--- config.mk ---
export PLATFORM = asap7
export DESIGN_NAME = div_bla_16_flat
export DESIGN_NICKNAME = d
export VERILOG_FILES = /design/src/rtl/div_bla_16_if.sv /design/src/rtl/div_bla_16.sv /design/src/flat_wrapper.sv
export SDC_FILE = /design/constraint.sdc
export NUM_CORES = 1
export LEC_CHECK = 0
export ABC_AREA = 1
export BUFFER_PORTS_ARGS = -buffer_cell BUFx4_ASAP7_75t_R
export CAP_MARGIN = 20
export CORE_MARGIN = 1
export CORE_UTILIZATION = 35
export CORNER = BC
export CTS_CLUSTER_DIAMETER = 50
export CTS_CLUSTER_SIZE = 10
export DETAILED_ROUTE_END_ITERATION = 10
export PLACE_DENSITY_LB_ADDON = 0.08
export SYNTH_ARGS = -nofsm -noshare
export SYNTH_HDL_FRONTEND = slang
export SYNTH_SLANG_ARGS = --single-unit
--- constraint.sdc ---
# times in ps, capacitances in fF
create_clock -name clk -period 360 [get_ports clk]
set_input_delay 72 -clock clk [delete_from_list [all_inputs] [get_ports clk]]
set_output_delay 72 -clock clk [all_outputs]
set_load 0.5 [all_outputs]
--- src/rtl/div_bla_16_if.sv ---
// Handshake and operand/result bundle for the 16-bit restoring divider div_bla_16.
interface div_bla_16_if;
  logic        start;
  logic [15:0] dividend;
  logic [15:0] divisor;
  logic        busy;
  logic        done;
  logic [15:0] quotient;
  logic [15:0] remainder;
  logic        dbz;

  modport master (output start, dividend, divisor,
                  input  busy, done, quotient, remainder, dbz);
  modport slave  (input  start, dividend, divisor,
                  output busy, done, quotient, remainder, dbz);
endinterface

--- src/rtl/div_bla_16.sv ---
// Iterative 16-bit unsigned restoring divider with a 4-group borrow-lookahead trial subtractor.
// Optional divide-by-zero short-cut enabled by defining DIV_ZERO_TRAP_EN.
module div_bla_16 (
  input  logic         clk,
  input  logic         rst,
  div_bla_16_if.slave  bus
);

  typedef enum logic [1:0] {IDLE, BUSY, DONE} state_t;

  state_t      state, state_next;
  logic [3:0]  count;
  logic [15:0] b_reg;
  logic [15:0] q_reg;
  logic [15:0] r_reg;
  logic [15:0] quot_reg;
  logic [15:0] rem_reg;
  logic        accept;
  logic        last_iter;
  logic [16:0] s_val;
  logic [16:0] t_val;
  logic [15:0] q_next;
  logic [15:0] r_next;

  // Returns {borrow_out, difference[15:0]} of s - b using LCU-style group borrows.
  function automatic logic [16:0] bla_sub(input logic [16:0] s, input logic [16:0] b);
    logic [16:0] g, p;
    logic [15:0] bi, diff;
    logic [3:0]  gg, gp;
    logic [4:0]  c;
    g = ~s & b;
    p = ~(s ^ b);
    for (int k = 0; k < 4; k++) begin
      gg[k] = g[4*k+3] | (p[4*k+3] & g[4*k+2]) | (p[4*k+3] & p[4*k+2] & g[4*k+1])
            | (p[4*k+3] & p[4*k+2] & p[4*k+1] & g[4*k]);
      gp[k] = &p[4*k +: 4];
    end
    c[0] = 1'b0;
    c[1] = gg[0] | (gp[0] & c[0]);
    c[2] = gg[1] | (gp[1] & gg[0]) | (gp[1] & gp[0] & c[0]);
    c[3] = gg[2] | (gp[2] & gg[1]) | (gp[2] & gp[1] & gg[0]) | (gp[2] & gp[1] & gp[0] & c[0]);
    c[4] = gg[3] | (gp[3] & gg[2]) | (gp[3] & gp[2] & gg[1]) | (gp[3] & gp[2] & gp[1] & gg[0])
         | (gp[3] & gp[2] & gp[1] & gp[0] & c[0]);
    for (int k = 0; k < 4; k++) begin
      bi[4*k] = c[k];
      for (int j = 1; j < 4; j++)
        bi[4*k+j] = g[4*k+j-1] | (p[4*k+j-1] & bi[4*k+j-1]);
    end
    diff = s[15:0] ^ b[15:0] ^ bi;
    return {g[16] | (p[16] & c[4]), diff};
  endfunction

  assign accept    = bus.start && (state == IDLE || state == DONE);
  assign last_iter = (state == BUSY) && (count == 4'd15);

  // R is kept at 16 bits: after any iteration it is below the divisor, so bit 16 is always 0.
  assign s_val  = {r_reg, q_reg[15]};
  assign t_val  = bla_sub(s_val, {1'b0, b_reg});
  assign q_next = {q_reg[14:0], ~t_val[16]};
  assign r_next = t_val[16] ? s_val[15:0] : t_val[15:0];

`ifdef DIV_ZERO_TRAP_EN
  logic dbz_reg;
  assign bus.dbz = dbz_reg;
`else
  assign bus.dbz = 1'b0;
`endif

  always_comb begin
    state_next = state;
    case (state)
      IDLE: if (bus.start) state_next = BUSY;
      BUSY: begin
        if (count == 4'd15) state_next = DONE;
`ifdef DIV_ZERO_TRAP_EN
        if (dbz_reg) state_next = DONE;
`endif
      end
      DONE: state_next = bus.start ? BUSY : IDLE;
      default: state_next = IDLE;
    endcase
  end

  always_ff @(posedge clk or posedge rst) begin
    if (rst) begin
      state    <= IDLE;
      count    <= 4'd0;
      quot_reg <= 16'h0000;
      rem_reg  <= 16'h0000;
`ifdef DIV_ZERO_TRAP_EN
      dbz_reg  <= 1'b0;
`endif
    end else begin
      state <= state_next;
      if (accept)
        count <= 4'd0;
      else if (state == BUSY)
        count <= count + 4'd1;
`ifdef DIV_ZERO_TRAP_EN
      if (accept)
        dbz_reg <= (bus.divisor == 16'h0000);
      // Zero divisor: Q still holds the untouched dividend on the single BUSY cycle.
      if (state == BUSY && dbz_reg) begin
        quot_reg <= 16'hFFFF;
        rem_reg  <= q_reg;
      end else if (last_iter) begin
        quot_reg <= q_next;
        rem_reg  <= r_next;
      end
`else
      if (last_iter) begin
        quot_reg <= q_next;
        rem_reg  <= r_next;
      end
`endif
    end
  end

  // Datapath registers carry no reset; they are always loaded on the accepting edge.
  always_ff @(posedge clk) begin
    if (accept) begin
      b_reg <= bus.divisor;
      q_reg <= bus.dividend;
      r_reg <= 16'h0000;
    end else if (state == BUSY) begin
      q_reg <= q_next;
      r_reg <= r_next;
    end
  end

  assign bus.busy      = (state == BUSY);
  assign bus.done      = (state == DONE);
  assign bus.quotient  = quot_reg;
  assign bus.remainder = rem_reg;

endmodule

--- src/flat_wrapper.sv ---
// flat-port wrapper written by rule: the top's interface ports become plain ports
module div_bla_16_flat 
  (clk, rst, bus_start, bus_dividend, bus_divisor, bus_busy, bus_done, bus_quotient, bus_remainder, bus_dbz);
  div_bla_16_if bus_i ();
  input  logic clk;
  input  logic rst;
  input wire logic [$bits(bus_i.start)-1:0] bus_start;
  input wire logic [$bits(bus_i.dividend)-1:0] bus_dividend;
  input wire logic [$bits(bus_i.divisor)-1:0] bus_divisor;
  output wire logic [$bits(bus_i.busy)-1:0] bus_busy;
  output wire logic [$bits(bus_i.done)-1:0] bus_done;
  output wire logic [$bits(bus_i.quotient)-1:0] bus_quotient;
  output wire logic [$bits(bus_i.remainder)-1:0] bus_remainder;
  output wire logic [$bits(bus_i.dbz)-1:0] bus_dbz;
  assign bus_i.start = bus_start;
  assign bus_i.dividend = bus_dividend;
  assign bus_i.divisor = bus_divisor;
  assign bus_busy = bus_i.busy;
  assign bus_done = bus_i.done;
  assign bus_quotient = bus_i.quotient;
  assign bus_remainder = bus_i.remainder;
  assign bus_dbz = bus_i.dbz;
  div_bla_16 u_core (.clk(clk), .rst(rst), .bus(bus_i));
endmodule
==> results of run 1 <==
==> cell type report <==
type,count,area share (%)
Inverter,94,4.95
Multi-Input combinational cell,322,43.2
Timing Repair Buffer,81,9.72
Sequential cell,86,33.7
Tie cell,39,2.02
Clock buffer,10,1.37
Clock inverter,6,1.47
Tap cell,104,3.60
==> through the flow <==
stage	hold slack (ps)	instances
after floorplan	38.0	568
final	38.0	742
after global routing	35.6	742
after global placement	38.9	724
after detailed placement	39.7	725
after CTS	36.9	741
==> worst max-delay path: cells and delay by family, from the launching register on <==
kind            cells  cell delay (ps)
fa+ha+maj           4               81
buf+inv             5               59
xor+xnor            1               29
compound gates      4               62
flops               1               40
simple gates        5               54
==> timing repair <==
action,CTS,global route
hold buffers,0,0
setup buffers,0,1
resized for setup,0,1
endpoints found under the setup margin,0,4
==> layout by cell type (no fill, tap or decap), types with 4 or more instances in the layout <==
cell / instances
NOR2x1: 60
AOI21x1: 40
DFFHQNx1: 48
BUFx3: 11
NAND2x2: 17
NAND3x1: 6
XNOR2x2: 10
INVx1: 90
AND3x1: 19
OAI21x1: 9
FAx1: 11
NAND2x1: 51
INVx2: 4
NOR3x1: 5
BUFx4: 77
AO21x1: 54
TIEHIx1: 38
AND2x2: 6
XOR2x2: 8
DFFASRHQNx1: 38
AOI221x1: 15
==> metal layers <==
metal | share of wire [%] | up-vias | routed length, um | global-route usage [%]
M1 | - | 1794 | - | -
M6 | 0 | 0 | 0 | 0
M7 | 0 | - | 0 | 0
M5 | 3.3 | 0 | 46 | 2.27
M2 | 42 | 2494 | 577 | 15.2
M3 | 48 | 164 | 664 | 13.0
M4 | 6.8 | 53 | 94 | 2.19
==> final timing paths <==
kind	endpoint	slack, ps	cells past startpoint
max in group asynchronous	u_core.bus.remainder[11]	281	3
min reg2reg	u_core.count[2]	41	1
max reg2reg	u_core.bus.remainder[15]	18	19
max	u_core.bus.remainder[15]	18	19
min in group asynchronous	u_core.bus.remainder[0]	54	3
min	u_core.q_reg[8]	38	3
==> kinds of logic after synthesis <==
family	after synthesis	share of synthesized area (%)
fa+ha+maj	11	3.14
compound gates	120	19.2
xor+xnor	23	5.27
other cells	2	0.123
simple gates	168	23.3
buf+inv	121	9.19
flops	86	39.8
==> impl_results.md, run 1 <==
* Core Util, Final at 42.1%
* Seq/Total Area, Yosys at between 30% and 40%
* Fillcell total at roughly 1.0k
* Top_reg_cell synth: DFFHQNx1
* Synth warn at 1
* Highest clock rate at 2920 MHz
* Sum Neg Setup Slack at 0 ps
* Chip width at roughly 16 um
* RSZ-0062 raised after global routing: no
* Most frequent cell after synthesis: INVx1
* Via density at approximately 6
* Initial Util at 35.7%
* Port Buffers at 68
* CP max FO at 2
* Cell count after synthesis at ~530
* Final setup margin at between 15 and 20 ps
* Pre-CTS setup slack at 10.6 ps
* Crit. End Element: flip-flop
* CTS H-Tree Depth at 3
* Max Buffers Root-to-Sink at 2
* Minimum clock period at 342 ps
* Fin crit share at 95.0%
* Vias at 4505
* Final WL at roughly 1.4 mm
* Avg WL per Cell at 1.86 um
* Worst-Margin Slew at between 150 and 200 ps
* Reg clk slew, reported paths at 25 ps
* Final Setup Violations at 0
* Synth area leader: DFFASRHQNx1
* Slew HR at 42.3%
* Most frequent CP cell: FAx1
* Synth area leaders: DFFASRHQNx1 (20%), DFFHQNx1 (20%), NOR2x1 (7.4%)
* Synth top cells by count: INVx1 (90), NOR2x1 (60), AO21x1 (54)
* Number of synthesized register bits at 86
* Status: completed
* Root buffer cell: BUFx4
* Post-synth top area share at 20.2%
* Cell area after placement at ~82 um^2
* Cell Chain, Critical Path: INVx1 > NOR2x1 > FAx1 > INVx2 > OA21x2 > OAI21x1 > INVx2 > NAND2x2 > NAND2x1 > AO21x1 > FAx1 > INVx1 > FAx1 > INVx1 > FAx1 > XOR2x2 > NAND2x2 > NAND2x2 > AOI21x1
* # IOs at 70
* Mean Syn Cell Area at roughly 0.13 um^2
* Register area at 28.4 um^2
* CTS Buf Count at 9
* Ys async rst share at 44.2%
* Multi-input gate area at 36.4 um^2
* Nets at 679
* Share of cells above drive strength 1 at a little under a quarter
* Largest net degree at the start of global routing at 39
* N_diodes at 0
* Slowest stage cell, crit path: DFFHQNx1
* Worst skew pair latency at 50 ps
* Antenna-violating nets left at 0
* Core Area at 200 um^2
* Synth Cell Area at 71.4 um^2
* WP data arrival at 378 ps
* Hpwl dp at 976 um
* Max incr delay on CP at 40 ps
* Starting DRC count in detailed routing at 87
* CTS tree: built
* Final Hold Fails at 0
* Row cnt at 52
* Global route overflow at 0
* Clk sinks at 86
* Cell area after layout at 84.3 um^2
* CP Data Required Time at 396 ps
* Die footprint at 265 um^2
* Vias in the first global route at 4498
* Hold Startpoint: bus_dividend[8]
* # DRC at 0
* TritonRoute pass-1 iters at 3
* Slew Limit Fails at 0
* Skew final at 3.90 ps
* Die Span Y at 16.3 um
* Setup CP Type: flip-flop to flip-flop
* Overall routing resource usage at ~6.7%
* Global placement routability congestion at 0.558
* Origin of the worst setup path: u_core.q_reg[15]
* R2r startpoint: u_core.q_reg[15]
* Startpoint Class: flip-flop
* Layout area overhead at 18.1%
* First-pass GRT wire length at 2.24 mm
* Hold Crit Class: input port to flip-flop
* Maximum Capacitance Violations at 0
* Cell variety after synth at 30
Power of run 1 is left out: the tool's default activity adds up to more than one toggle a clock period on the data nets, which glitch-free logic cannot reach.
==> run 2: changes to the inputs <==
--- a/config.mk
+++ b/config.mk
@@ -6,7 +6,7 @@
 export NUM_CORES = 1
 export LEC_CHECK = 0
 export ABC_AREA = 1
-export BUFFER_PORTS_ARGS = -buffer_cell BUFx4_ASAP7_75t_R
+export BUFFER_PORTS_ARGS = -buffer_cell BUFx2_ASAP7_75t_R
 export CAP_MARGIN = 20
 export CORE_MARGIN = 1
 export CORE_UTILIZATION = 35
==> constraint.sdc (replaced) <==
# times in ps, capacitances in fF
create_clock -name clk -period 420 [get_ports clk]
set_input_delay 84 -clock clk [delete_from_list [all_inputs] [get_ports clk]]
set_output_delay 84 -clock clk [all_outputs]
set_load 0.5 [all_outputs]
==> impl_results.md, run 2 (synthesis gave the netlist of run 1 again) <==
* Initial Util at 35.7%
* CTS tree: built
* Register area at 28.4 um^2
* Layout area overhead at 14.2%
* Via density at slightly above 6
* Worst skew pair latency at roughly 51 ps
* Starting DRC count in detailed routing at 56
* # DRC at 0
* Commonest non-fill, non-tap cell in the layout: INVx1
* Max Buffers Root-to-Sink at 2
* Global placement routability congestion at 0.557
* Slew HR at 49.9%
* Antenna-violating nets left at 0
* Fin crit share at 86.6%
* Final Hold Fails at 0
* # IOs at 70
* Cell Chain, Critical Path: INVx1 > NOR2x1 > FAx1 > INVx2 > OA21x2 > OAI21x1 > INVx2 > NAND2x1 > NAND2x1 > AO21x1 > FAx1 > INVx1 > FAx1 > INVx1 > FAx1 > XOR2x2 > NAND2x2 > NAND2x2 > AOI21x1
* Sum Neg Setup Slack at 0 ps
* Multi-input gate area at ~36 um^2
* Largest net degree at the start of global routing at 38
* Hpwl dp at 999 um
* Core Area at 200 um^2
* Maximum Capacitance Violations at 0
* Crit. End Element: flip-flop
* WP data arrival at between 300 and 400 ps
* TritonRoute pass-1 iters at 2
* Post-cts repair resize count at 0
* CTS H-Tree Depth at 3
* Startpoint Class: flip-flop
* Setup CP Type: flip-flop to flip-flop
* Minimum clock period at 364 ps
* Avg WL per Cell at between 1.5 and 2 um
* N_diodes at 0
* RSZ-0062 raised after global routing: no
* Post-CTS setup buffer count at 0
* Hold Crit Class: flip-flop to flip-flop
* First-pass GRT wire length at 2.25 mm
* Global route overflow at 0
* Slowest stage cell, crit path: DFFHQNx1
* Highest clock rate at 2750 MHz
* M4 wire length at around 100 um
* CP max FO at 4
* M2 Wirelength at 584 um
* Skew final at around 3.7 ps
* Root buffer cell: BUFx4
* Nets at 675
* Port Buffers at 68
* Final Setup Violations at 0
* Die Span Y at 16.3 um
* CP Data Required Time at 455 ps
* Most frequent CP cell: FAx1
* Die footprint at 265 um^2
* Clk sinks at 86
* Overall routing resource usage at 6.73%
* Fillcell total at 1008
* Commonest non-fill, non-tap cells in the layout: INVx1 (90), BUFx2 (68), NOR2x1 (60), AO21x1 (54), NAND2x1 (52)
* Max incr delay on CP at about 50 ps
* Slew Limit Fails at 0
* Reg clk slew, reported paths at 22 ps
* M3 WL at 645 um
* Share of cells above drive strength 1 at 22.2%
* Core Util, Final at 40.7%
* Row cnt at 52
* Status: completed
* Hold_buf cts at 0
* Vias at 4528
* Final WL at around 1.4 mm
* Chip width at roughly 16 um
* Worst-Margin Slew at 160 ps
* CTS Buf Count at 9
* Vias in the first global route at between 4k and 5k
[run 2: cell count changes in the layout (fill, tap and decap cells not counted)]
cell	delta
CKINVDCx5p33	-1
NAND2x1	+1
BUFx3	-4
INVx3	-1
INVx4	-1
CKINVDCx6p67	-1
INVx6	+1
BUFx2	+68
INVx5	+3
NAND2x2	-1
BUFx4	-68
[run 2: stage by stage]
step / hold slack [ps] / setup slack [ps] / instances / instance area (um^2)
after floorplan: 38.0 / 77.9 / 568 / 73.0
after global placement: 39.1 / 60.4 / 721 / 79.4
after detailed placement: 39.3 / 58.0 / 722 / 79.5
after CTS: 39.5 / 55.4 / 738 / 81.5
after global routing: 41.1 / 37.2 / 738 / 81.5
final: 39.1 / 56.4 / 738 / 81.5
[run 2: final cells by class]
class,count,area share [%]
Multi-Input combinational cell,322,44.6
Tie cell,39,2.09
Tap cell,104,3.72
Inverter,94,5.12
Sequential cell,86,34.8
Clock buffer,10,1.41
Clock inverter,6,1.02
Timing Repair Buffer,77,7.19
[run 2: worst paths after layout]
check | endpoint | slack [ps] | start | cells past startpoint
hold / removal | u_core.count[2] | 39 | u_core.count[2] | 1
setup / recovery | u_core.bus.remainder[15] | 56 | u_core.q_reg[15] | 19
max in group asynchronous | u_core.bus.remainder[12] | 273 | rst | 3
hold reg to reg | u_core.count[2] | 39 | u_core.count[2] | 1
min in group asynchronous | u_core.bus.remainder[1] | 72 | rst | 2
setup reg to reg | u_core.bus.remainder[15] | 56 | u_core.q_reg[15] | 19
[run 2: critical path: cells and delay by family, from the launching register on]
family	cells	cell delay (ps)
compound gates	4	64
flops	1	50
xor+xnor	1	27
simple gates	5	60
fa+ha+maj	4	83
buf+inv	5	64
[run 2: layer usage]
layer,part of all wire [%],GRT usage [%],vias to the layer above
M7,0,0,-
M6,0,0,0
M5,4.0,2.50,0
M4,7.3,2.23,54
M3,47,12.8,160
M2,42,15.4,2529
M1,-,-,1785
Power of run 2 is left out for the same reason.
==> run 3: changes to the inputs <==
==> constraint.sdc (replaced) <==
# times in ps, capacitances in fF
create_clock -name clk -period 420 [get_ports clk]
set_input_delay 42 -clock clk [delete_from_list [all_inputs] [get_ports clk]]
set_output_delay 42 -clock clk [all_outputs]
set_load 0.5 [all_outputs]
==> impl_results.md, run 3 (synthesis gave the netlist of run 1 again) <==
* Starting DRC count in detailed routing at 78
* CTS Buf Count at 9
* M4 wire length at 94 um
* Core Area at about 200 um^2
* TritonRoute pass-1 iters at 2
* Fillcell total at 1019
* # IOs at 70
* Overall routing resource usage at around 6.6%
* Final setup margin at 58.2 ps
* WP data arrival at 399 ps
* CP max FO at 4
* Nets at approximately 670
* Initial Util at a little over a third
* # DRC at 0
* Hold Crit Class: input port to flip-flop
* Post-CTS setup buffer count at 0
* Post-cts repair resize count at 0
* Row cnt at 52
* Cell area after placement at approximately 80 um^2
* Pre-CTS setup slack at 59.3 ps
* Final Hold Fails at 0
* CTS H-Tree Depth at 3
* Setup CP Type: flip-flop to flip-flop
* Slew HR at 42.4%
* Reg clk slew, reported paths at about 26 ps
* Commonest non-fill, non-tap cells in the layout: INVx1 (90), BUFx2 (68), NOR2x1 (60), AO21x1 (54), NAND2x1 (52)
* Global route overflow at 0
* Vias at 4496
* M3 WL at 636 um
* M2 Wirelength at 577 um
* Hpwl dp at 960 um
* Largest net degree at the start of global routing at 39
* Root buffer cell: BUFx4
* Port Buffers at 68
* N_diodes at 0
* Worst skew pair latency at 52 ps
* Minimum clock period at 362 ps
* Worst-Margin Slew at between 150 and 200 ps
* Hold slack at slightly below 2 ps
* Fin crit share at 86.2%
* Commonest non-fill, non-tap cell in the layout: INVx1
* Slew Limit Fails at 0
* Crit. End Element: flip-flop
* CP Data Required Time at roughly 460 ps
* RSZ-0062 raised after global routing: no
* Die footprint at 265 um^2
* Maximum Capacitance Violations at 0
* Final Setup Violations at 0
* Final WL at 1.36 mm
* Avg WL per Cell at 1.84 um
* Vias in the first global route at around 4.4k
* Status: completed
* Hold_buf cts at 0
* Clk sinks at 86
* CTS tree: built
* Highest clock rate at 2760 MHz
* Startpoint Class: flip-flop
* Share of cells above drive strength 1 at roughly 22%
* Die Span Y at 16.3 um
* Sum Neg Setup Slack at 0 ps
* Antenna-violating nets left at 0
* Global placement routability congestion at around 0.56
* Via density at 6.10
* First-pass GRT wire length at 2.19 mm
* Max Buffers Root-to-Sink at 2
* Skew final at 4.09 ps
* Cell area after layout at 81.7 um^2
* Chip width at roughly 16 um
* Layout area overhead at 14.4%
run 3: changes by cell type in the layout (fill, tap and decap cells not counted), sizes merged:
cell | previous run | this run
CKINVDC | 1 | 2
BUF | 87 | 85
run 3: routing by layer:
layer,vias to the layer above,part of all wire [%],track usage (%)
M5,0,3.8,2.29
M1,1781,-,-
M2,2499,42,15.0
M6,0,0,0
M7,-,0,0
M3,167,47,12.6
M4,49,6.9,2.29
run 3: final timing paths:
check / startpoint / end / depth (start not counted) / slack, ps
hold reg to reg: u_core.count[2] / u_core.count[2] / 1 / 40
setup / recovery: u_core.q_reg[15] / u_core.bus.remainder[15] / 19 / 58
min in group asynchronous: rst / u_core.bus.remainder[1] / 3 / 15
hold / removal: bus_dividend[6] / u_core.q_reg[6] / 3 / 2
setup reg to reg: u_core.q_reg[15] / u_core.bus.remainder[15] / 19 / 58
max in group asynchronous: rst / u_core.bus.remainder[11] / 3 / 375
run 3: layout make-up:
class / count / area, um^2 / share of cell area (%)
multi-input combinational: 322 / 36.3 / 44.5
sequential: 86 / 28.4 / 34.8
timing repair buffer: 76 / 5.77 / 7.07
inverter: 94 / 4.17 / 5.11
tap: 104 / 3.03 / 3.71
tie: 39 / 1.71 / 2.09
clock inverter: 7 / 1.31 / 1.61
clock buffer: 9 / 0.919 / 1.12
run 3: stage by stage:
step / utilization (%) / instances
after global placement: 39.6 / 720
after global routing: 40.8 / 737
after CTS: 40.8 / 737
final: 40.8 / 737
after floorplan: - / 568
after detailed placement: 39.7 / 721
run 3: critical path, stage by stage (launching register included):
cell,delay (ps)
DFFHQNx1,49
INVx1,12
NOR2x1,12
FAx1,28
INVx2,13
OA21x2,19
OAI21x1,14
INVx2,11
NAND2x1,16
NAND2x1,13
AO21x1,22
FAx1,17
INVx1,14
FAx1,17
INVx1,14
FAx1,20
XOR2x2,27
NAND2x2,11
NAND2x2,8
AOI21x1,9
Power of run 3 is left out for the same reason.
